$ cat src/rtl/instr_encoder_pkg.sv
// instr_encoder_pkg
// Shared ALUOp codes, R-type funct constants and the R-type encode helper.
// The control decoder imports the same package, which keeps both sides of
// the ALUOp encoding in one place.
package instr_encoder_pkg;

   typedef enum logic [3:0] {
      OP_JR   = 4'b0000,
      OP_ADD  = 4'b0001,
      OP_SUB  = 4'b0010,
      OP_AND  = 4'b0011,
      OP_OR   = 4'b0100,
      OP_NOR  = 4'b0101,
      OP_SLT  = 4'b0110,
      OP_SLL  = 4'b0111,
      OP_SRL  = 4'b1000,
      OP_SRA  = 4'b1001,
      OP_ADDU = 4'b1010,
      OP_SUBU = 4'b1011
   } aluop_e;

   localparam logic [5:0] FN_ADD  = 6'b100000;
   localparam logic [5:0] FN_ADDU = 6'b100001;
   localparam logic [5:0] FN_SUB  = 6'b100010;
   localparam logic [5:0] FN_SUBU = 6'b100011;
   localparam logic [5:0] FN_AND  = 6'b100100;
   localparam logic [5:0] FN_OR   = 6'b100101;
   localparam logic [5:0] FN_NOR  = 6'b100111;
   localparam logic [5:0] FN_SLT  = 6'b101010;
   localparam logic [5:0] FN_SLL  = 6'b000000;
   localparam logic [5:0] FN_SRL  = 6'b000010;
   localparam logic [5:0] FN_SRA  = 6'b000011;
   localparam logic [5:0] FN_JR   = 6'b001000;

   // Raw request; op is kept as plain bits so unmapped codes can be carried.
   typedef struct packed {
      logic [3:0] op;
      logic [4:0] rs;
      logic [4:0] rt;
      logic [4:0] rd;
      logic [4:0] shamt;
   } enc_req_t;

   typedef struct packed {
      logic        ok;    // op code was recognised
      logic [31:0] word;
   } enc_rsp_t;

   // Build the R-type word, zeroing the fields each op does not use.
   function automatic enc_rsp_t encode(input enc_req_t r);
      enc_rsp_t   rsp;
      logic [4:0] rs, rt, rd, sh;
      logic [5:0] fn;
      rsp.ok = 1'b1;
      rs     = r.rs;
      rt     = r.rt;
      rd     = r.rd;
      sh     = 5'd0;
      fn     = 6'd0;
      case (r.op)
         OP_ADD:  fn = FN_ADD;
         OP_ADDU: fn = FN_ADDU;
         OP_SUB:  fn = FN_SUB;
         OP_SUBU: fn = FN_SUBU;
         OP_AND:  fn = FN_AND;
         OP_OR:   fn = FN_OR;
         OP_NOR:  fn = FN_NOR;
         OP_SLT:  fn = FN_SLT;
         OP_SLL:  begin fn = FN_SLL; rs = 5'd0; sh = r.shamt; end
         OP_SRL:  begin fn = FN_SRL; rs = 5'd0; sh = r.shamt; end
         OP_SRA:  begin fn = FN_SRA; rs = 5'd0; sh = r.shamt; end
         OP_JR:   begin fn = FN_JR;  rt = 5'd0; rd = 5'd0; end
         default: rsp.ok = 1'b0;
      endcase
      rsp.word = {6'b000000, rs, rt, rd, sh, fn};
      return rsp;
   endfunction

endpackage

$ cat src/rtl/enc_fifo.sv
// enc_fifo
// Synchronous FIFO holding encoded words between acceptance and the
// instruction-memory write port.
// Ports:
//   clk, rst_n      clock, async active-low reset (clears occupancy)
//   push, wdata     write side; ignored when full
//   pop, rdata      read side; rdata is the current head, pop ignored when empty
//   full, empty     status
//   count           occupancy, 0..DEPTH
module enc_fifo
   import instr_encoder_pkg::*;
#(
   parameter int DEPTH = 4,
   parameter int W     = 32
) (
   input  logic                     clk,
   input  logic                     rst_n,
   input  logic                     push,
   input  logic [W-1:0]             wdata,
   input  logic                     pop,
   output logic [W-1:0]             rdata,
   output logic                     full,
   output logic                     empty,
   output logic [$clog2(DEPTH):0]   count
);

   localparam int AW = $clog2(DEPTH);

   logic [W-1:0]  mem [DEPTH];
   logic [AW-1:0] wr_ptr, rd_ptr;
   logic [AW:0]   cnt;
   logic          do_push, do_pop;

   assign full    = (cnt == (AW+1)'(DEPTH));
   assign empty   = (cnt == '0);
   assign do_push = push & ~full;
   assign do_pop  = pop & ~empty;
   assign rdata   = mem[rd_ptr];
   assign count   = cnt;

   // Storage needs no reset: occupancy alone decides what is valid.
   always_ff @(posedge clk) begin
      if (do_push) mem[wr_ptr] <= wdata;
   end

   // DEPTH is a power of two, so the pointers wrap by overflow.
   always_ff @(posedge clk or negedge rst_n) begin
      if (!rst_n) begin
         wr_ptr <= '0;
         rd_ptr <= '0;
         cnt    <= '0;
      end else begin
         if (do_push) wr_ptr <= wr_ptr + AW'(1);
         if (do_pop)  rd_ptr <= rd_ptr + AW'(1);
         case ({do_push, do_pop})
            2'b10:   cnt <= cnt + (AW+1)'(1);
            2'b01:   cnt <= cnt - (AW+1)'(1);
            default: cnt <= cnt;
         endcase
      end
   end

endmodule

$ cat src/rtl/instr_encoder.sv
// instr_encoder
// Encodes ALUOp requests into R-type instruction words, queues them, and
// drains them into instruction memory at a self-incrementing address.
// Ports:
//   clk, rst_n                      clock, async active-low reset
//   in_valid/in_ready               request handshake (in_ready = not full)
//   in_op, in_rs, in_rt, in_rd,
//   in_shamt                        request fields
//   addr_load, start_addr           reload write pointer (wins over drain)
//   imem_stall                      hold off drain
//   imem_we, imem_addr, imem_wdata  registered instruction-memory write port
//   fifo_count                      queue occupancy
//   bad_op                          sticky unmapped-op flag, cleared by addr_load
//   wrapped                         high alongside the write to address all-ones
module instr_encoder
   import instr_encoder_pkg::*;
#(
   parameter int DEPTH  = 4,
   parameter int ADDR_W = 8
) (
   input  logic                   clk,
   input  logic                   rst_n,
   input  logic                   in_valid,
   output logic                   in_ready,
   input  logic [3:0]             in_op,
   input  logic [4:0]             in_rs,
   input  logic [4:0]             in_rt,
   input  logic [4:0]             in_rd,
   input  logic [4:0]             in_shamt,
   input  logic                   addr_load,
   input  logic [ADDR_W-1:0]      start_addr,
   input  logic                   imem_stall,
   output logic                   imem_we,
   output logic [ADDR_W-1:0]      imem_addr,
   output logic [31:0]            imem_wdata,
   output logic [$clog2(DEPTH):0] fifo_count,
   output logic                   bad_op,
   output logic                   wrapped
);

   enc_req_t          req;
   enc_rsp_t          rsp;
   logic              full, empty;
   logic [31:0]       head;
   logic              accept, push, drain;
   logic [ADDR_W-1:0] ptr;

   assign req      = {in_op, in_rs, in_rt, in_rd, in_shamt};
   assign rsp      = encode(req);
   assign in_ready = ~full;
   assign accept   = in_valid & in_ready;
   // Unmapped ops complete the handshake but never reach the queue.
   assign push     = accept & rsp.ok;
   assign drain    = ~empty & ~imem_stall & ~addr_load;

   enc_fifo #(.DEPTH(DEPTH), .W(32)) u_fifo (
      .clk   (clk),
      .rst_n (rst_n),
      .push  (push),
      .wdata (rsp.word),
      .pop   (drain),
      .rdata (head),
      .full  (full),
      .empty (empty),
      .count (fifo_count)
   );

   always_ff @(posedge clk or negedge rst_n) begin
      if (!rst_n) begin
         ptr        <= '0;
         imem_we    <= 1'b0;
         imem_addr  <= '0;
         imem_wdata <= '0;
         bad_op     <= 1'b0;
         wrapped    <= 1'b0;
      end else if (addr_load) begin
         // Reload stalls the write port for a cycle; queued words stay put.
         ptr     <= start_addr;
         imem_we <= 1'b0;
         wrapped <= 1'b0;
         bad_op  <= 1'b0;
      end else begin
         imem_we <= drain;
         wrapped <= drain & (&ptr);
         if (drain) begin
            imem_addr  <= ptr;
            imem_wdata <= head;
            ptr        <= ptr + ADDR_W'(1);
         end
         if (accept && !rsp.ok) bad_op <= 1'b1;
      end
   end

endmodule

$ cat config.mk
export PLATFORM = ihp-sg13g2
export DESIGN_NAME = instr_encoder
export DESIGN_NICKNAME = d
export VERILOG_FILES = /design/src/rtl/instr_encoder_pkg.sv /design/src/rtl/enc_fifo.sv /design/src/rtl/instr_encoder.sv
export SDC_FILE = /design/constraint.sdc
export NUM_CORES = 1
export LEC_CHECK = 0
export ABC_AREA = 1
export BUFFER_PORTS_ARGS = -buffer_cell sg13g2_buf_2
export CORE_MARGIN = 18
export CORE_UTILIZATION = 25
export CTS_CLUSTER_DIAMETER = 100
export DETAILED_ROUTE_END_ITERATION = 8
export SYNTH_ARGS = -nofsm -noshare
export SYNTH_HDL_FRONTEND = slang
export SYNTH_SLANG_ARGS = --single-unit
export TNS_END_PERCENT = 1
$ cat constraint.sdc
create_clock -name clk -period 1.39 [get_ports clk]
set_input_delay 0 -clock clk [delete_from_list [all_inputs] [get_ports clk]]
set_output_delay 0 -clock clk [all_outputs]
set_load 0.01 [all_outputs]
$ cat ihp-sg13g2_excerpts/config.mk
# From ihp-sg13g2/config.mk (excerpt)
# The design's config.mk overrides what is set with ?=.
export DONT_USE_CELLS += \
sg13g2_lgcp_1 \
sg13g2_sighold \
sg13g2_slgcp_1 \
sg13g2_dfrbp_2
export CORE_MARGIN ?= 17.5
export PLACE_DENSITY ?= 0.65
export MIN_ROUTING_LAYER    ?= Metal2
export MAX_ROUTING_LAYER    ?= Metal5
$ cat ihp-sg13g2_excerpts/tech.lef
# From ihp-sg13g2/lef/sg13g2_tech.lef (excerpt)
LAYER Metal2
  TYPE ROUTING ;
  DIRECTION VERTICAL ;
  PITCH 0.48 ;
  WIDTH 0.20 ;
END Metal2
LAYER Metal3
  TYPE ROUTING ;
  DIRECTION HORIZONTAL ;
  PITCH 0.42 ;
  WIDTH 0.20 ;
END Metal3
LAYER Metal4
  TYPE ROUTING ;
  DIRECTION VERTICAL ;
  PITCH 0.48 ;
  WIDTH 0.20 ;
END Metal4
LAYER Metal5
  TYPE ROUTING ;
  DIRECTION HORIZONTAL ;
  PITCH 0.42 ;
  WIDTH 0.20 ;
END Metal5
# From ihp-sg13g2/lef/sg13g2_stdcell.lef (excerpt)
SITE CoreSite
  CLASS CORE ;
  SIZE 0.48 BY 3.78 ;
END CoreSite
$ cat ihp-sg13g2_excerpts/setRC.tcl
# From ihp-sg13g2/setRC.tcl (excerpt)
# Resistance in kohm and capacitance in pF, per um of wire. Final timing uses extracted values instead.
set_layer_rc -layer Metal2 -resistance 2.53519E-03 -capacitance 1.69121E-04
set_layer_rc -layer Metal3 -resistance 1.54329E-03 -capacitance 1.82832E-04
set_layer_rc -layer Metal4 -resistance 6.31424E-04 -capacitance 1.66454E-04
set_layer_rc -layer Metal5 -resistance 6.84051E-04 -capacitance 8.57431E-05
set_wire_rc -signal -resistance 2.07259E-03 -capacitance 1.73072E-04
set_wire_rc -clock -resistance 2.48603E-03 -capacitance 1.44812E-04
$ cat ihp-sg13g2_excerpts/cells.lib
/* An excerpt, not the whole library; the values are those that the flow read. It holds, for a
   selection of cell families, the type with the most instances after synthesis of run 1. Some cells
   of the worst setup path after layout of run 1 are included. Some of that path's arcs have their
   delay table, with only the index points near the path's slews and loads. Where several tables fit
   an arc's edges, the slowest sets its delay; tables that set no delay on this path are left out.
   Further tables are examples, with their first few index points only. Other cells, attributes and
   tables are omitted. */
/* ihp-sg13g2/lib/sg13g2_stdcell_typ_1p20V_25C.lib */
library (sg13g2_stdcell_typ_1p20V_25C) {
  delay_model : table_lookup;
  capacitive_load_unit (1,pf);
  leakage_power_unit : "1pW";
  time_unit : "1ns";
  voltage_unit : "1V";
  nom_temperature : 25;
  nom_voltage : 1.2;
  operating_conditions (sg13g2_stdcell_typ_1p20V_25C) {
    process : 1;
    temperature : 25;
    voltage : 1.2;
  }
  power_lut_template (POWER_7x7ds1) {
    variable_1 : input_transition_time;
    variable_2 : total_output_net_capacitance;
  }
  lu_table_template (TIMING_DELAY_7x7ds1) {
    variable_1 : input_net_transition;
    variable_2 : total_output_net_capacitance;
  }
  power_lut_template (passive_POWER_7x1ds1) {
    variable_1 : input_transition_time;
  }
  cell (sg13g2_a21oi_1) {
    area : 9.072;
    cell_leakage_power : 114.477;
    pin (Y) {
      direction : "output";
      function : "!((A1*A2)+B1)";
      max_capacitance : 0.3;
    }
    pin (A1) {
      direction : "input";
      capacitance : 0.00301392;
      rise_capacitance : 0.00298592;
      fall_capacitance : 0.00304192;
    }
    pin (A2) {
      direction : "input";
      capacitance : 0.00304949;
      rise_capacitance : 0.00309582;
      fall_capacitance : 0.00300316;
    }
    pin (B1) {
      direction : "input";
      capacitance : 0.00287829;
      rise_capacitance : 0.0029488;
      fall_capacitance : 0.00280779;
    }
  }
  cell (sg13g2_buf_4) {
    area : 14.5152;
    pin (X) {
      direction : "output";
      function : "A";
      max_capacitance : 1.2;
      timing () {
        related_pin : "A";
        timing_sense : positive_unate;
        timing_type : combinational;
        cell_fall (TIMING_DELAY_7x7ds1) {
          index_1 ("0.0186, 0.0966, 0.174");
          index_2 ("0.001, 0.0936, 0.156");
          values ( \
            "0.0624446, 0.126646, 0.162059", \
            "0.0998451, 0.165055, 0.200625", \
            "0.124525, 0.191821, 0.227359" \
          );
        }
      }
    }
    pin (A) {
      direction : "input";
      capacitance : 0.00370215;
      rise_capacitance : 0.0038592;
      fall_capacitance : 0.00354511;
    }
  }
  cell (sg13g2_dfrbpq_1) {
    area : 48.9888;
    cell_leakage_power : 510.516;
    pin (Q) {
      direction : "output";
      function : "IQ";
      max_capacitance : 0.3;
      timing () {
        related_pin : "CLK";
        timing_sense : non_unate;
        timing_type : rising_edge;
        cell_rise (TIMING_DELAY_7x7ds1) {
          index_1 ("0.0186, 0.0966");
          index_2 ("0.001, 0.0234");
          values ( \
            "0.156312, 0.221556", \
            "0.193883, 0.259702" \
          );
        }
      }
    }
    pin (CLK) {
      direction : "input";
      capacitance : 0.00276968;
      rise_capacitance : 0.00296935;
      fall_capacitance : 0.00253673;
      internal_power () {
        rise_power (passive_POWER_7x1ds1) {
          index_1 ("0.0186, 0.0966");
          values ( \
            "0.0110468, 0.0106605" \
          );
        }
      }
    }
    pin (D) {
      direction : "input";
      capacitance : 0.00141962;
      rise_capacitance : 0.00140953;
      fall_capacitance : 0.00142972;
    }
    pin (RESET_B) {
      direction : "input";
      capacitance : 0.00508666;
      rise_capacitance : 0.00509659;
      fall_capacitance : 0.00507838;
    }
    ff (IQ,IQN) {
      clear : "RESET_B'";
      clocked_on : "CLK";
      next_state : "D";
    }
  }
  cell (sg13g2_inv_1) {
    area : 5.4432;
    cell_leakage_power : 63.0032;
    pin (Y) {
      direction : "output";
      function : "!(A)";
      max_capacitance : 0.3;
    }
    pin (A) {
      direction : "input";
      capacitance : 0.00286745;
      rise_capacitance : 0.0029192;
      fall_capacitance : 0.00281571;
    }
  }
  cell (sg13g2_nand2_1) {
    area : 7.2576;
    cell_leakage_power : 81.2456;
    pin (Y) {
      direction : "output";
      function : "!(A*B)";
      max_capacitance : 0.3;
      timing () {
        related_pin : "A";
        timing_sense : negative_unate;
        timing_type : combinational;
        cell_fall (TIMING_DELAY_7x7ds1) {
          index_1 ("0.0966, 0.174");
          index_2 ("0.001, 0.0234, 0.039");
          values ( \
            "0.0529312, 0.165599, 0.230177", \
            "0.0657727, 0.201198, 0.27019" \
          );
        }
      }
    }
    pin (A) {
      direction : "input";
      capacitance : 0.00288593;
      rise_capacitance : 0.00292764;
      fall_capacitance : 0.00284422;
    }
    pin (B) {
      direction : "input";
      capacitance : 0.00297812;
      rise_capacitance : 0.00309603;
      fall_capacitance : 0.0028602;
    }
  }
  cell (sg13g2_nor2_2) {
    area : 10.8864;
    pin (Y) {
      direction : "output";
      function : "!(A+B)";
      max_capacitance : 0.3;
      timing () {
        related_pin : "A";
        timing_sense : negative_unate;
        timing_type : combinational;
        cell_fall (TIMING_DELAY_7x7ds1) {
          index_1 ("0.0186, 0.0966, 0.174");
          index_2 ("0.0234, 0.039, 0.0648");
          values ( \
            "0.0508169, 0.0683908, 0.097183", \
            "0.091966, 0.11369, 0.145627", \
            "0.119788, 0.147083, 0.184969" \
          );
        }
      }
    }
    pin (A) {
      direction : "input";
      capacitance : 0.00580332;
      rise_capacitance : 0.0057576;
      fall_capacitance : 0.00584904;
    }
    pin (B) {
      direction : "input";
      capacitance : 0.00560432;
      rise_capacitance : 0.00575112;
      fall_capacitance : 0.00545751;
    }
  }
  cell (sg13g2_o21ai_1) {
    area : 9.072;
    cell_leakage_power : 126.64;
    pin (Y) {
      direction : "output";
      function : "!((A1+A2)*B1)";
      max_capacitance : 0.3;
      timing () {
        related_pin : "B1";
        timing_sense : negative_unate;
        timing_type : combinational;
        when : "(!A1 * A2)";
        cell_rise (TIMING_DELAY_7x7ds1) {
          index_1 ("0.0186, 0.0966, 0.174");
          index_2 ("0.001, 0.0234");
          values ( \
            "0.0262113, 0.103863", \
            "0.049992, 0.147256", \
            "0.0625123, 0.18345" \
          );
        }
      }
      internal_power () {
        related_pin : "B1";
        rise_power (POWER_7x7ds1) {
          index_1 ("0.0186, 0.0966");
          index_2 ("0.001, 0.0234");
          values ( \
            "0.00172614, 0.00224959", \
            "0.00156982, 0.00200902" \
          );
        }
      }
    }
    pin (A1) {
      direction : "input";
      capacitance : 0.00337155;
      rise_capacitance : 0.00346418;
      fall_capacitance : 0.00327892;
    }
    pin (A2) {
      direction : "input";
      capacitance : 0.0033406;
      rise_capacitance : 0.00352754;
      fall_capacitance : 0.00315366;
    }
    pin (B1) {
      direction : "input";
      capacitance : 0.00320963;
      rise_capacitance : 0.00329962;
      fall_capacitance : 0.00311964;
    }
  }
}
# After elaboration in Yosys (flattened, before gate mapping)

Memories as Yosys holds them, arrays and structs flattened. A register that Yosys moved wholly into a read port is not among the register bits.
Cells that the tools add are included.

Register bits: 58
Logic and storage cells: 67
Bits in writable memories: 104
Input bits: 37
Output and inout port bits: 47
Memories: 1

Memory list:

| memory     | words | bits a word | rd ports | clocked after memory_dff | wr ports | RTL line       | text |
|---|---|---|---|---|---|---|---|
| u_fifo.mem | 4     | 26          | 1        | 1                        | 1        | enc_fifo.sv:29 | `logic [W-1:0] mem [DEPTH];` |

Reduce and logical (&&, ||, !) cells: 12
Equality and inequality tests: 14
Bitwise gates (word level): 11
Multiplexer cells: 15
$add $sub $neg: 5

Operator list:

| operator                                                               | number |
|---|---|
| 6-bit one-hot mux with 11 select lines                                 | 1 |
| 5-bit 2-to-1 mux                                                       | 4 |
| 4-bit by 3-bit equality test with 1-bit output (second input constant) | 4 |
| 4-bit equality test (second input constant)                            | 4 |
| 8-bit 2-to-1 mux                                                       | 2 |
| 12-bit OR reduction                                                    | 1 |
| 8-bit by 1-bit adder with 8-bit output (second input constant)         | 1 |
| 4-bit by 2-bit equality test with 1-bit output (second input constant) | 2 |
| 8-bit AND reduction                                                    | 1 |
| 1-bit bitwise AND                                                      | 7 |
| 1-bit 2-to-1 mux                                                       | 7 |
| 3-bit one-hot mux with 2 select lines                                  | 1 |
| 2-bit nonzero test                                                     | 3 |
| 2-bit by 1-bit adder with 2-bit output (second input constant)         | 2 |
| 4-bit by 1-bit equality test with 1-bit output (second input constant) | 1 |
| 4-bit logical NOT                                                      | 1 |
| 1-bit NOT                                                              | 4 |
| 3-bit by 1-bit adder with 3-bit output (second input constant)         | 1 |
| 3-bit equality test (second input constant)                            | 1 |
| 3-bit logical NOT                                                      | 1 |
| 3-bit OR reduction                                                     | 1 |
| 3-bit by 1-bit subtractor with 3-bit output (second input constant)    | 1 |
| 2-bit by 1-bit equality test with 1-bit output (second input constant) | 1 |
| 2-bit equality test (second input constant)                            | 1 |
| 3 further kinds                                                        | 4 |

# Longest topological paths before layout

Gate-level depths: netlist of run 1.

Depth in word-level cells: 7
Mapped depth: 11
Mapped depth without buffers: 10

# Cells and area by module

From an unflattened synthesis of run 1, not the netlist that was laid out.

Cells, all modules: 883
Area, all modules: 16123.1 um^2

Modules (own cells, without submodules):

| module        | cells an instance | seq. area each (um^2) | area each (um^2) | instances |
|---|---|---|---|---|
| enc_fifo      | 676               | 6613.5                | 11883.1          | 1 |
| instr_encoder | 207               | 2498.4                | 4240.0           | 1 |

# Least setup slack after synthesis of run 1

Ideal clock, no wire load.

Kind: register to register
Start point: register u_fifo.cnt[0] (netlist: u_fifo.count[0])
End point: memory u_fifo.mem[1][6] in the netlist's numbering
Data arrival time: 945 ps
Setup time: 128 ps
Cell stages (with the launch flop): 10
Required time: 1262 ps
Path slack: 317 ps
Path buffers: 3
Path through: dfrbpq_1 -> nor2_2 -> nand2_2 -> nand3_1 -> buf_4 -> nor2b_2 -> nand2_2 -> buf_8 -> buf_16 -> o21ai_1

Word-level cells in the longest chain between the ends: 7

RTL lines:

| element                                    | RTL line            | text |
|---|---|---|
| from (decl)                                | enc_fifo.sv:31      | `logic [AW:0] cnt;` |
| from (signal assigned)                     | enc_fifo.sv:56      | `2'b10: cnt <= cnt + (AW+1)'(1);` |
| from (signal assigned)                     | enc_fifo.sv:57      | `2'b01: cnt <= cnt - (AW+1)'(1);` |
| from (signal assigned)                     | enc_fifo.sv:58      | `default: cnt <= cnt;` |
| 3-bit equality test (*)                    | enc_fifo.sv:34      | `assign full = (cnt == (AW+1)'(DEPTH));` |
| 1-bit NOT (*)                              | instr_encoder.sv:50 | `assign in_ready = ~full;` |
| net in_ready                               | instr_encoder.sv:24 | `output logic in_ready,` |
| 1-bit bitwise AND                          | instr_encoder.sv:51 | `assign accept = in_valid & in_ready;` |
| 1-bit bitwise AND                          | instr_encoder.sv:53 | `assign push = accept & rsp.ok;` |
| 1-bit bitwise AND (*)                      | enc_fifo.sv:36      | `assign do_push = push & ~full;` |
| 1-bit 2-to-1 mux (*)                       | enc_fifo.sv:43      | `if (do_push) mem[wr_ptr] <= wdata;` |
| 1-bit 2-to-1 mux (implied by the code) (*) | enc_fifo.sv:43      |  |
| to (decl)                                  | enc_fifo.sv:29      |  |

The timed path passes the listed nets; every way through them passes the cells marked *.

# Final worst setup path of run 1

Start point: register u_fifo.cnt[0] (netlist: u_fifo.count[0])
End point: memory u_fifo.mem[0][22] in the netlist's numbering

Word-level cells in the longest chain between the ends: 7

RTL lines:

| element                                    | RTL line |
|---|---|
| 3-bit equality test (*)                    | enc_fifo.sv:34 |
| 1-bit NOT (*)                              | enc_fifo.sv:36, instr_encoder.sv:50 |
| 1-bit bitwise AND                          | instr_encoder.sv:51 |
| 1-bit bitwise AND                          | instr_encoder.sv:53 |
| 1-bit bitwise AND (*)                      | enc_fifo.sv:36 |
| 1-bit 2-to-1 mux (*)                       | enc_fifo.sv:43 |
| 1-bit 2-to-1 mux (implied by the code) (*) | enc_fifo.sv:43 |

Mark *: on every way between the ends. The rest lies on a longest branch, timed or not.

# Use of the excerpt's cells after synthesis of run 1

Cells by type:

| cell type        | number | area of all instances (um^2) |
|---|---|---|
| nand2_1          | 160    | 1161.2 |
| o21ai_1          | 159    | 1442.4 |
| dfrbpq_1         | 151    | 7397.3 |
| inv_1            | 95     | 517.1 |
| a21oi_1          | 81     | 734.8 |
| buf_4            | 12     | 174.2 |
| nor2_2           | 4      | 43.5 |
| other types (23) | 152    | 1816.0 |
| all cells        | 814    | 13286.6 |

# Cell delays on the worst setup path of the routed design of run 1

Loads are pin plus wire capacitance. Wire resistance can move a delay away from a plain table lookup.

Kind: register to register
Clock arrival at the launching flip-flop: 0.3656 ns

Arc by arc:

| cell type | timing arc | edge in and out | wire delay to the input (ns) | input transition (ns) | load (pF) | cell delay (ns) |
|---|---|---|---|---|---|---|
| dfrbpq_1  | CLK->Q     | rise->rise      | 0.0000                       | 0.0258                | 0.0217    | 0.2201 |
| nor2_2    | A->Y       | rise->fall      | 0.0002                       | 0.0952                | 0.0258    | 0.0945 |
| nand2_2   | A->Y       | fall->rise      | 0.0002                       | 0.0630                | 0.0115    | 0.0493 |
| nand3_1   | A->Y       | rise->fall      | 0.0001                       | 0.0411                | 0.0044    | 0.0728 |
| buf_4     | A->X       | fall->fall      | 0.0000                       | 0.0629                | 0.0447    | 0.1137 |
| nor3_2    | C->Y       | fall->rise      | 0.0012                       | 0.0484                | 0.0144    | 0.1163 |
| buf_1     | A->X       | rise->rise      | 0.0002                       | 0.1247                | 0.0168    | 0.1375 |
| buf_1     | A->X       | rise->rise      | 0.0002                       | 0.0778                | 0.0388    | 0.1840 |
| nand2_1   | A->Y       | rise->fall      | 0.0003                       | 0.1633                | 0.0044    | 0.0843 |
| o21ai_1   | B1->Y      | fall->rise      | 0.0000                       | 0.0610                | 0.0034    | 0.0486 |

Data arrival time: 1.4891 ns
Required time: 1.6206 ns
Path slack: 0.1316 ns

==> results of run 1 <==
report_power, final:
part	switching, mW	total [mW]	internal [mW]
combinational	2.30	3.82	1.53
clock	1.51	4.94	3.43
sequential	0.554	9.03	8.48
total	4.36	17.8	13.4
critical path, cell delays in order, from the launching register on:
cell and delay [ns]:
dfrbpq_1 0.22, nor2_2 0.09, nand2_2 0.05, nand3_1 0.07
buf_4 0.11, nor3_2 0.12, buf_1 0.14, buf_1 0.18
nand2_1 0.08, o21ai_1 0.05
state kept, by name (all words and copies together), names as in the netlist:
register       count
imem_we            1
wrapped            1
u_fifo.mem       100
imem_addr          8
u_fifo.wr_ptr      2
u_fifo.count       3
bad_op             1
imem_wdata        25
ptr                8
u_fifo.rd_ptr      2
cell usage in the layout (no fill, tap or decap):
| master | n |
|---|---|
| buf_4 | 4 |
| nor2b_1 | 2 |
| nor2_1 | 39 |
| nand2_1 | 160 |
| nor2_2 | 4 |
| tiehi | 100 |
| buf_2 | 88 |
| nand2_2 | 16 |
| nand2b_1 | 5 |
| nor3_2 | 2 |
| nand4_1 | 3 |
| a21oi_1 | 81 |
| inv_4 | 1 |
| buf_16 | 16 |
| a21oi_2 | 1 |
| nor3_1 | 2 |
| xor2_1 | 1 |
| a21o_1 | 1 |
| tielo | 7 |
| inv_1 | 104 |
| inv_2 | 3 |
| nor2b_2 | 1 |
| dfrbpq_1 | 151 |
| dlygate4sd3_1 | 33 |
| a22oi_1 | 6 |
| mux2_1 | 2 |
| xnor2_1 | 6 |
| nand3_1 | 13 |
| buf_1 | 70 |
| o21ai_1 | 159 |
| buf_8 | 37 |
layout make-up:
cell class | instances | area (um2)
Clock inverter | 9 | 49.0
Fill cell | 3432 | 35500
Sequential cell | 151 | 7400
Inverter | 99 | 550
Multi-Input combinational cell | 504 | 4350
Timing Repair Buffer | 199 | 2000
Clock buffer | 49 | 1500
Tie cell | 107 | 777
worst paths after layout:
kind                                        startpoint                     endpoint  slack (ns)  cells after the start
setup / recovery           u_fifo.count[0]$_DFFE_PN0P_  u_fifo.mem[0][22]$_DFFE_PP_        0.13                      9
hold / removal                                in_op[1]   u_fifo.mem[1][0]$_DFFE_PP_        0.03                      4
setup reg to reg           u_fifo.count[0]$_DFFE_PN0P_  u_fifo.mem[0][22]$_DFFE_PP_        0.13                      9
hold reg to reg             u_fifo.mem[1][7]$_DFFE_PP_   u_fifo.mem[1][7]$_DFFE_PP_        0.29                      2
max in group asynchronous                        rst_n   imem_wdata[17]$_DFFE_PN0P_        0.68                      4
min in group asynchronous                        rst_n     imem_addr[4]$_DFFE_PN0P_        0.28                      2
through the flow:
step / setup WS (ns) / std cells / power (mW) / utilization [%] / area, um2
final: 0.132 / 1118 / 17.8 / 31.9 / 16600
after detailed placement: 0.0859 / 1027 / 12.9 / 27.8 / 14500
after global placement: 0.146 / 1027 / 12.8 / 27.8 / 14500
after global routing: 0.00174 / 1118 / 18.8 / 31.9 / 16600
after CTS: 0.0710 / 1118 / 18.0 / 31.9 / 16600
after floorplan: 0.317 / 919 / 11.7 / - / 14000
cells by family after synthesis:
| kind of cell | synth area share, % |
|---|---|
| xor+xnor | 0.765 |
| compound gates | 17.1 |
| other cells | 0.109 |
| flops | 55.7 |
| buf+inv | 11.5 |
| simple gates | 14.6 |
| mux | 0.273 |
routing by layer:
metal | global-route usage [%] | share of wire (%) | wire (um)
Metal5 | 0 | 0 | 0
Metal4 | 0 | 1.2 | 292
Metal2 | 11.7 | 55 | 13800
Metal3 | 7.58 | 44 | 10900
timing repair:
action	CTS	global route
endpoints found under the setup margin	0	42
hold buffers	33	0
gates resized for setup	0	4
endpoints found under the hold margin	95	0
==> impl_metrics.py, run 1 <==
metrics = {
    "timing": {
        "timing.slew.headroom_pct": 88.5,
        "drv_slew": 0,
        "holdWs_ns": 0.0281,
        "worst_slew_pin_slew_ns": 0.289,
        "finalSetupViolCount": 0,
        "min_period_ns": 1.26,
        "drv_fanout": 1,
        "hold_viol": 0,
        "clock_skew_ns": 0.00980,
        "rsz0062_at_grt": "no",
        "max_freq_mhz": 795,
        "setup_tns_ns": 0,
        "fin_crit_sh_pct": 90.5,
    },
    "synth": {
        "ys_top_cells_by_area": "dfrbpq_1 (56%), o21ai_1 (11%), nand2_1 (8.7%), a21oi_1 (5.5%), inv_1 (3.9%)",
        "yosys_register_bits": 151,
        "synth_common_cells": "nand2_1 (160), o21ai_1 (159), dfrbpq_1 (151)",
        "synth_ff_type": "dfrbpq_1",
        "syn_area_per_cell_um2": 16.3,
        "yosysMostFrequentCell": "nand2_1",
        "ys_types": 30,
        "seq_area_frac_synth_pct": 55.7,
        "synth_cells": 814,
        "synth_top_area_share_pct": 55.7,
        "synth_warnings": 2,
        "synth_area_um2": 13300,
        "yosysTopAreaCell": "dfrbpq_1",
    },
    "global_route": {
        "grt_max_degree": 17,
        "antenna_found_initial": 0,
        "track_usage_pct": 4.72,
        "grt_pass1_wl_um": 39400,
        "grt_pass1_vias": 6092,
        "grt_overflow": 0,
    },
    "worst_setup_path": {
        "cp-start-kind": "flop",
        "critPathArrivalTime_ns": 1.49,
        "critPathRequiredTime_ns": 1.62,
        "endpoint_kind": "flop",
        "worstSetupPathType": "flop to flop",
        "path_max_fanout": 8,
    },
    "run_status": {
        "status": "finished with violations",
        "violations": "max-fanout violations",
    },
    "die": {
        "fp-row-count": 60,
        "core_um2": 52100,
        "dieHeight_um": 267,
        "die_area_um2": 71000,
        "die_x_um": 267,
        "taps": 0,
        "start_util_pct": 25.5,
        "io_pins": 84,
    },
    "detailed_routing": {
        "wire_per_inst_um": 22.4,
        "drtIter0Drc": 252,
        "antenna_left": 0,
        "route.vias.total": 5868,
        "drt-pass1-iter-count": 4,
        "drt-total-wl_um": 25100,
        "viasPerCell": 5.25,
        "drc": 0,
    },
    "worst_hold_path": {
        "hp-class": "input port to flop",
    },
    "cells_and_area": {
        "drive_gt1_share_pct": 15.5,
        "syn_to_final_growth_pct": 25.1,
        "n_antenna_cell": 0,
        "nets": 1148,
    },
    "clocking": {
        "clk_latency_ns": 0.37,
        "cts_tree": "built",
        "clock-root-buffer": "buf_8",
        "cts_made_buffers": 49,
        "cts.htree.levels": 5,
        "cts.sinks": 151,
        "clockBufferDepth": 3,
        "post_cts.repair.setup_buffers": 0,
        "path_clk_slew_ns": 0.03,
    },
    "place": {
        "gp_congestion": 0.478,
        "io_buffers": 76,
        "hpwl_um": 19500,
    },
    "power_and_ir_drop": {
        "vdd_drop_max_v": 0.0106,
        "power_density_nw_per_um2": 1070,
        "power_leakage_nw": 2320,
    },
    "run": {
        "cap_violations": 0,
    },
}
No activity file was read; power rests on OpenSTA's default activity.
==> run 2, diff against run 1 <==
CTS_BUF_LIST = sg13g2_buf_4 sg13g2_buf_8   (was unset)
RECOVER_POWER = 25   (was unset)
==> run 2 against run 1 <==
Clock power is 20% lower. Combinational power shrank 3%. Clock skew decreased by 0.0026 ns. Core utilization down 0.89 points. First-iteration DRC count increased by 9.9%. Final cell count decreased by 0.18%. The run still ends with max-fanout violations unresolved. Sequential share of layout area is 1.3 points higher. Fmax is essentially flat. Critical path depth unchanged. Global-route usage is essentially flat. Sequential power hardly changed.
==> impl_metrics.py, run 2 (synthesized netlist as in run 1, its figures left out) <==
metrics = {
    "power_and_ir_drop": {
        "p_sw_mw": 4.19,
        "seqPwrFrac_pct": 54.0,
        "vdd_drop_max_v": 0.0121,
        "pwr-share-comb_pct": 22.2,
        "power_mw": 16.7,
        "intPower_mw": 12.5,
        "switching_share_pct": 25.1,
        "power_frac_clock_pct": 23.7,
        "power_leakage_nw": 2330,
        "power_density_nw_per_um2": 1030,
    },
    "detailed_routing": {
        "wl_metal3_um": 10900,
        "antenna_left": 0,
        "drt-pass1-iter-count": 4,
        "viasPerCell": 5.25,
        "drc": 0,
        "wire_per_inst_um": 22.4,
        "metal2Wirelength_um": 13500,
        "drt-total-wl_um": 25000,
        "route.vias.total": 5864,
        "drtIter0Drc": 277,
        "wl_metal4_um": 597,
    },
    "cells_and_area": {
        "n_antenna_cell": 0,
        "syn_to_final_growth_pct": 21.6,
        "final_cell_mix": "nand2_1 (160), o21ai_1 (159), dfrbpq_1 (151)",
        "nets": 1146,
        "top_register": "u_fifo.mem",
        "largestRegisters": "u_fifo.mem: 100 flops, imem_wdata: 25 flops",
        "drive_gt1_share_pct": 12.1,
        "finalNonFillerCells": 1116,
        "largest_reg_flops": 100,
        "layout_commonest_cell": "nand2_1",
    },
    "timing": {
        "rsz0062_at_grt": "no",
        "worst_slew_pin_slew_ns": 0.282,
        "hold_viol": 0,
        "finalSetupViolCount": 0,
        "drv_slew": 0,
        "max_freq_mhz": 795,
        "drv_fanout": 1,
        "min_period_ns": 1.26,
        "timing.slew.headroom_pct": 88.8,
        "clock_skew_ns": 0.00722,
        "setup_tns_ns": 0,
        "fin_crit_sh_pct": 90.5,
    },
    "worst_setup_path": {
        "critPathArrivalTime_ns": 1.43,
        "ff2ff_setup_slack_ns": 0.13,
        "worstSetupPathType": "flop to flop",
        "critPathRequiredTime_ns": 1.56,
        "endpoint_kind": "flop",
        "cp-start-kind": "flop",
        "path_max_fanout": 8,
    },
    "clocking": {
        "clockBufferDepth": 3,
        "cts_tree": "built",
        "post_cts.repair.setup_buffers": 0,
        "clk_latency_ns": 0.30,
        "clock-root-buffer": "buf_8",
        "cts_made_buffers": 49,
        "cts.sinks": 151,
        "cts.htree.levels": 5,
        "path_clk_slew_ns": 0.03,
    },
    "run_status": {
        "status": "finished with violations",
        "violations": "max-fanout violations",
    },
    "place": {
        "hpwl_um": 19500,
        "io_buffers": 76,
        "dp.cells": 1027,
        "gp_congestion": 0.478,
    },
    "global_route": {
        "grt_pass1_vias": 6096,
        "track_usage_pct": 4.71,
        "grt_overflow": 0,
        "grt_max_degree": 17,
        "antenna_found_initial": 0,
        "grt_pass1_wl_um": 39300,
    },
    "die": {
        "die_area_um2": 71000,
        "dieHeight_um": 267,
        "die_x_um": 267,
        "start_util_pct": 25.5,
        "core_um2": 52100,
        "io_pins": 84,
        "fp-row-count": 60,
        "taps": 0,
    },
    "run": {
        "cap_violations": 0,
    },
    "worst_hold_path": {
        "hp-class": "input port to flop",
    },
}
run 2: cell types whose count changed in the layout (fill, tap and decap cells not counted), sizes merged:
cell	before	now
dlygate4sd3	33	31
run 2: timing repair:
item / CTS / global route
hold buffers: 31 / 0
endpoints found under the hold margin: 76 / 0
gates resized for setup: 0 / 6
setup endpoints to repair: 0 / 40
run 2: layout make-up:
| type | count | area, um2 |
|---|---|---|
| Clock buffer | 49 | 1160 |
| Clock inverter | 9 | 49.0 |
| Fill cell | 3481 | 36000 |
| Inverter | 99 | 550 |
| Multi-Input combinational cell | 504 | 4350 |
| Sequential cell | 151 | 7400 |
| Tie cell | 107 | 777 |
| Timing Repair Buffer | 197 | 1880 |
run 2: power groups by stage:
stage          combinational, mW  clock [mW]  sequential, mW
3_3_place_gp                3.73           0            9.05
6_report                    3.71        3.96            9.02
5_1_grt                     4.31        4.24            9.14
4_1_cts                     3.89        4.03            9.04
3_5_place_dp                3.81           0            9.08
2_1_floorplan               2.67           0            9.04
run 2: per-layer routing:
layer   vias to the layer above  track usage [%]  part of all wire, %
Metal1                     3235                -                    -
Metal2                     2524             11.7                   54
Metal3                      101             7.55                   43
Metal4                        4                0                  2.4
Metal5                        -                0               0.0080
run 2: path summary, 6_finish.rpt:
kind	from	end	cells after the start
max in group asynchronous	rst_n	imem_wdata[23]$_DFFE_PN0P_	4
min in group asynchronous	rst_n	u_fifo.count[2]$_DFFE_PN0P_	2
hold / removal	in_valid	u_fifo.wr_ptr[0]$_DFFE_PN0P_	4
setup / recovery	u_fifo.count[0]$_DFFE_PN0P_	u_fifo.mem[1][11]$_DFFE_PP_	9
hold reg to reg	imem_addr[0]$_DFFE_PN0P_	imem_addr[0]$_DFFE_PN0P_	2
setup reg to reg	u_fifo.count[0]$_DFFE_PN0P_	u_fifo.mem[1][11]$_DFFE_PP_	9
run 2: worst max-delay path: stages (launching register included):
cell and delay (ns):
dfrbpq_1 0.22, nor2_2 0.09, nand2_2 0.05, nand3_1 0.08, buf_4 0.11, nor2b_2 0.10
nand2_2 0.16, buf_8 0.13, buf_4 0.09, o21ai_1 0.09
run 2: per-stage QoR:
step	utilization [%]	hold WS, ns	cell area [um2]	worst slack, ns
after floorplan	-	0.0970	14000	0.317
after global placement	27.8	0.161	14500	0.146
after CTS	31.1	0.0464	16200	0.0817
after detailed placement	27.8	0.159	14500	0.0859
final	31.0	0.0297	16200	0.132
after global routing	31.0	0.0305	16200	0.0101
==> run 3, diff against run 2 <==
SYNTH_HIERARCHICAL = 1   (was unset)
==> run 3 against run 2 <==
The run still ends with max-fanout violations unresolved. Critical path depth increased by 4. Core utilization decreased by 0.59 points. Combinational power increased by 29%. Clock skew is essentially flat. Final cell count rose by 10%. Flip-flop and latch count grew 35. Final area increased by 19%. Setup slack got worse by 0.064 ns. Die area increased by 18%. Sequential share of layout area grew 1.6 points. Count of clock-buffer cells in the layout unchanged.
==> impl_metrics.py, run 3 <==
metrics = {
    "synth": {
        "synth_cells": 883,
        "yosysTopAreaCell": "dfrbpq_1",
        "synth_top_area_share_pct": 56.5,
        "ys_top_cells_by_area": "dfrbpq_1 (57%), nand2_1 (8.3%), o21ai_1 (7.9%), a21oi_1 (3.8%), mux2_1 (3.8%)",
        "synth_ff_type": "dfrbpq_1",
        "synth_warnings": 4,
        "yosysMostFrequentCell": "dfrbpq_1",
        "yosys_register_bits": 186,
        "syn_area_per_cell_um2": 18.3,
        "synth_area_um2": 16100,
        "ys_types": 33,
        "seq_area_frac_synth_pct": 56.5,
        "synth_common_cells": "dfrbpq_1 (186), nand2_1 (184), o21ai_1 (141)",
    },
    "global_route": {
        "busiest_layer": "Metal2",
        "grtUsagemetal3_pct": 7.89,
        "antenna_found_initial": 0,
        "grt_overflow": 0,
        "track_usage_pct": 4.94,
        "grt_max_degree": 17,
        "grt_use_metal4_pct": 0.194,
        "grt_pass1_wl_um": 48500,
        "grt_pass1_vias": 7251,
        "grt_use_metal2_pct": 12.1,
    },
    "power_and_ir_drop": {
        "power_density_nw_per_um2": 1050,
        "seqPwrFrac_pct": 55.8,
        "pwr-share-comb_pct": 23.7,
        "vdd_drop_max_v": 0.0341,
        "power_frac_clock_pct": 20.5,
        "switching_share_pct": 25.3,
        "intPower_mw": 15.1,
        "power_leakage_nw": 2850,
        "p_sw_mw": 5.12,
    },
    "die": {
        "die_x_um": 290,
        "io_pins": 84,
        "fp-row-count": 66,
        "core_um2": 63200,
        "dieHeight_um": 290,
        "start_util_pct": 25.5,
        "die_area_um2": 84100,
        "taps": 0,
    },
    "cells_and_area": {
        "num-fill-cells": 4203,
        "n_antenna_cell": 0,
        "drive_gt1_share_pct": 16.2,
        "syn_to_final_growth_pct": 19.2,
        "nets": 1262,
        "layout_commonest_cell": "dfrbpq_1",
        "largestRegisters": "u_fifo/mem: 128 flops, imem_wdata: 32 flops",
        "largest_reg_flops": 128,
        "final_cell_mix": "dfrbpq_1 (184), nand2_1 (182), o21ai_1 (141)",
        "finalInstanceArea_um2": 19200,
        "top_register": "u_fifo/mem",
    },
    "timing": {
        "fin_crit_sh_pct": 95.1,
        "fin_ws_ns": 0.0682,
        "setup_tns_ns": 0,
        "max_freq_mhz": 757,
        "min_period_ns": 1.32,
        "timing.slew.headroom_pct": 89.2,
        "drv_fanout": 1,
        "hold_viol": 0,
        "drv_slew": 0,
        "clock_skew_ns": 0.00700,
        "worst_slew_pin_slew_ns": 0.271,
        "finalSetupViolCount": 0,
        "holdWs_ns": 0.0170,
        "rsz0062_at_grt": "yes",
    },
    "run_status": {
        "violations": "max-fanout violations",
        "status": "finished with violations",
    },
    "clocking": {
        "cts_made_buffers": 49,
        "clock-root-buffer": "buf_8",
        "clockBufferDepth": 3,
        "clk_latency_ns": 0.31,
        "cts.htree.levels": 5,
        "cts_tree": "built",
        "path_clk_slew_ns": 0.03,
        "cts.sinks": 186,
    },
    "worst_setup_path": {
        "worstSetupPathType": "flop to flop",
        "slowest_delay_ns": 0.19,
        "endpoint_kind": "flop",
        "cp-start-kind": "flop",
        "critPathArrivalTime_ns": 1.49,
        "cp_cell_sequence": "nor2_2 -> nand2_2 -> inv_1 -> inv_2 -> nand2_2 -> a21oi_2 -> inv_2 -> a21oi_2 -> nand3_1 -> buf_8 -> buf_16 -> buf_8 -> o21ai_1",
        "critPathSlowestCell": "nand3_1",
        "critPathRequiredTime_ns": 1.56,
        "path_max_fanout": 8,
    },
    "place": {
        "hpwl_um": 24100,
        "gp_congestion": 0.470,
        "place_ws_ns": -0.00690,
        "placed_area_um2": 17600,
        "io_buffers": 83,
    },
    "worst_hold_path": {
        "hp-class": "input port to flop",
    },
    "run": {
        "cap_violations": 0,
    },
    "detailed_routing": {
        "route.vias.total": 6865,
        "drt-total-wl_um": 31400,
        "antenna_left": 0,
        "drc": 0,
        "wire_per_inst_um": 25.5,
        "drtIter0Drc": 306,
        "viasPerCell": 5.59,
        "drt-pass1-iter-count": 5,
    },
}
run 3: cell types whose count changed in the layout (fill, tap and decap cells not counted), sizes merged, moves of 31 or more:
cell and delta:
a22oi +33, dfrbpq +35, nand2 +49, inv -44, buf +31, mux2 +33
run 3: cell families after synthesis:
kind of cell | count (synthesis) | share of synthesized area, %
compound gates | 251 | 14.6
xor+xnor | 8 | 0.720
buf+inv | 118 | 9.70
flops | 186 | 56.5
mux | 35 | 3.95
other cells | 2 | 0.0900
simple gates | 283 | 14.4
run 3: power groups by stage:
stage               combinational (mW)  clock [mW]  sequential [mW]
CTS                               4.89        4.22             11.3
global route                      5.44        4.46             11.5
finish                            4.79        4.14             11.3
detailed placement                4.83           0             11.4
global placement                  4.72           0             11.3
floorplan                         3.38           0             11.2
run 3: what timing repair did:
action                                 in CTS  in global routing
hold buffers                               21                  0
resized for setup                           4                 25
gates cloned                                0                  0
setup endpoints to repair                   8                139
setup buffers                               0                  5
endpoints found under the hold margin      37                  0
pin swaps                                   0                  4
run 3: per-layer routing:
layer   routed length [um]  up-vias
Metal1                   -     3656
Metal2               16900     3081
Metal3               13700      126
Metal4                 805        2
Metal5                   9        -
run 3: path summary, 6_finish.rpt:
check,startpoint,end,slack (ns),cells past startpoint
max in group asynchronous,rst_n,imem_addr[7]$_DFFE_PN0P_,0.37,4
hold reg to reg,u_fifo/mem[3][28]$_DFFE_PP_,u_fifo/mem[3][28]$_DFFE_PP_,0.29,2
hold / removal,in_rt[1],u_fifo/mem[1][17]$_DFFE_PP_,0.02,4
setup reg to reg,u_fifo/count[0]$_DFFE_PN0P_,u_fifo/mem[3][23]$_DFFE_PP_,0.07,13
min in group asynchronous,rst_n,imem_wdata[13]$_DFFE_PN0P_,0.45,2
setup / recovery,u_fifo/count[0]$_DFFE_PN0P_,u_fifo/mem[3][23]$_DFFE_PP_,0.07,13
run 3: critical path: cells and delay by family (launching register included):
kind / cells / cell delay (ns)
AO/OA/AOI/OAI: 3 / 0.28
buffers and inverters: 6 / 0.41
flip-flops: 1 / 0.18
AND/OR/NAND/NOR: 4 / 0.30
run 3: area by class of cell:
class,count,area [um2],share of cell area [%]
tie,135,980,5.10
timing repair buffer,218,2150,11.2
sequential,186,9120,47.4
inverter,58,330,1.72
clock inverter,6,32.7,0.170
clock buffer,49,1160,6.01
multi-input combinational,577,5450,28.4
run 3: per-stage QoR:
stage / cells / util (%) / power [mW]
2_1_floorplan: 1016 / - / 14.6
3_3_place_gp: 1148 / 27.9 / 16.0
3_5_place_dp: 1148 / 27.9 / 16.2
4_1_cts: 1224 / 30.3 / 20.4
5_1_grt: 1229 / 30.4 / 21.4
6_report: 1229 / 30.4 / 20.2
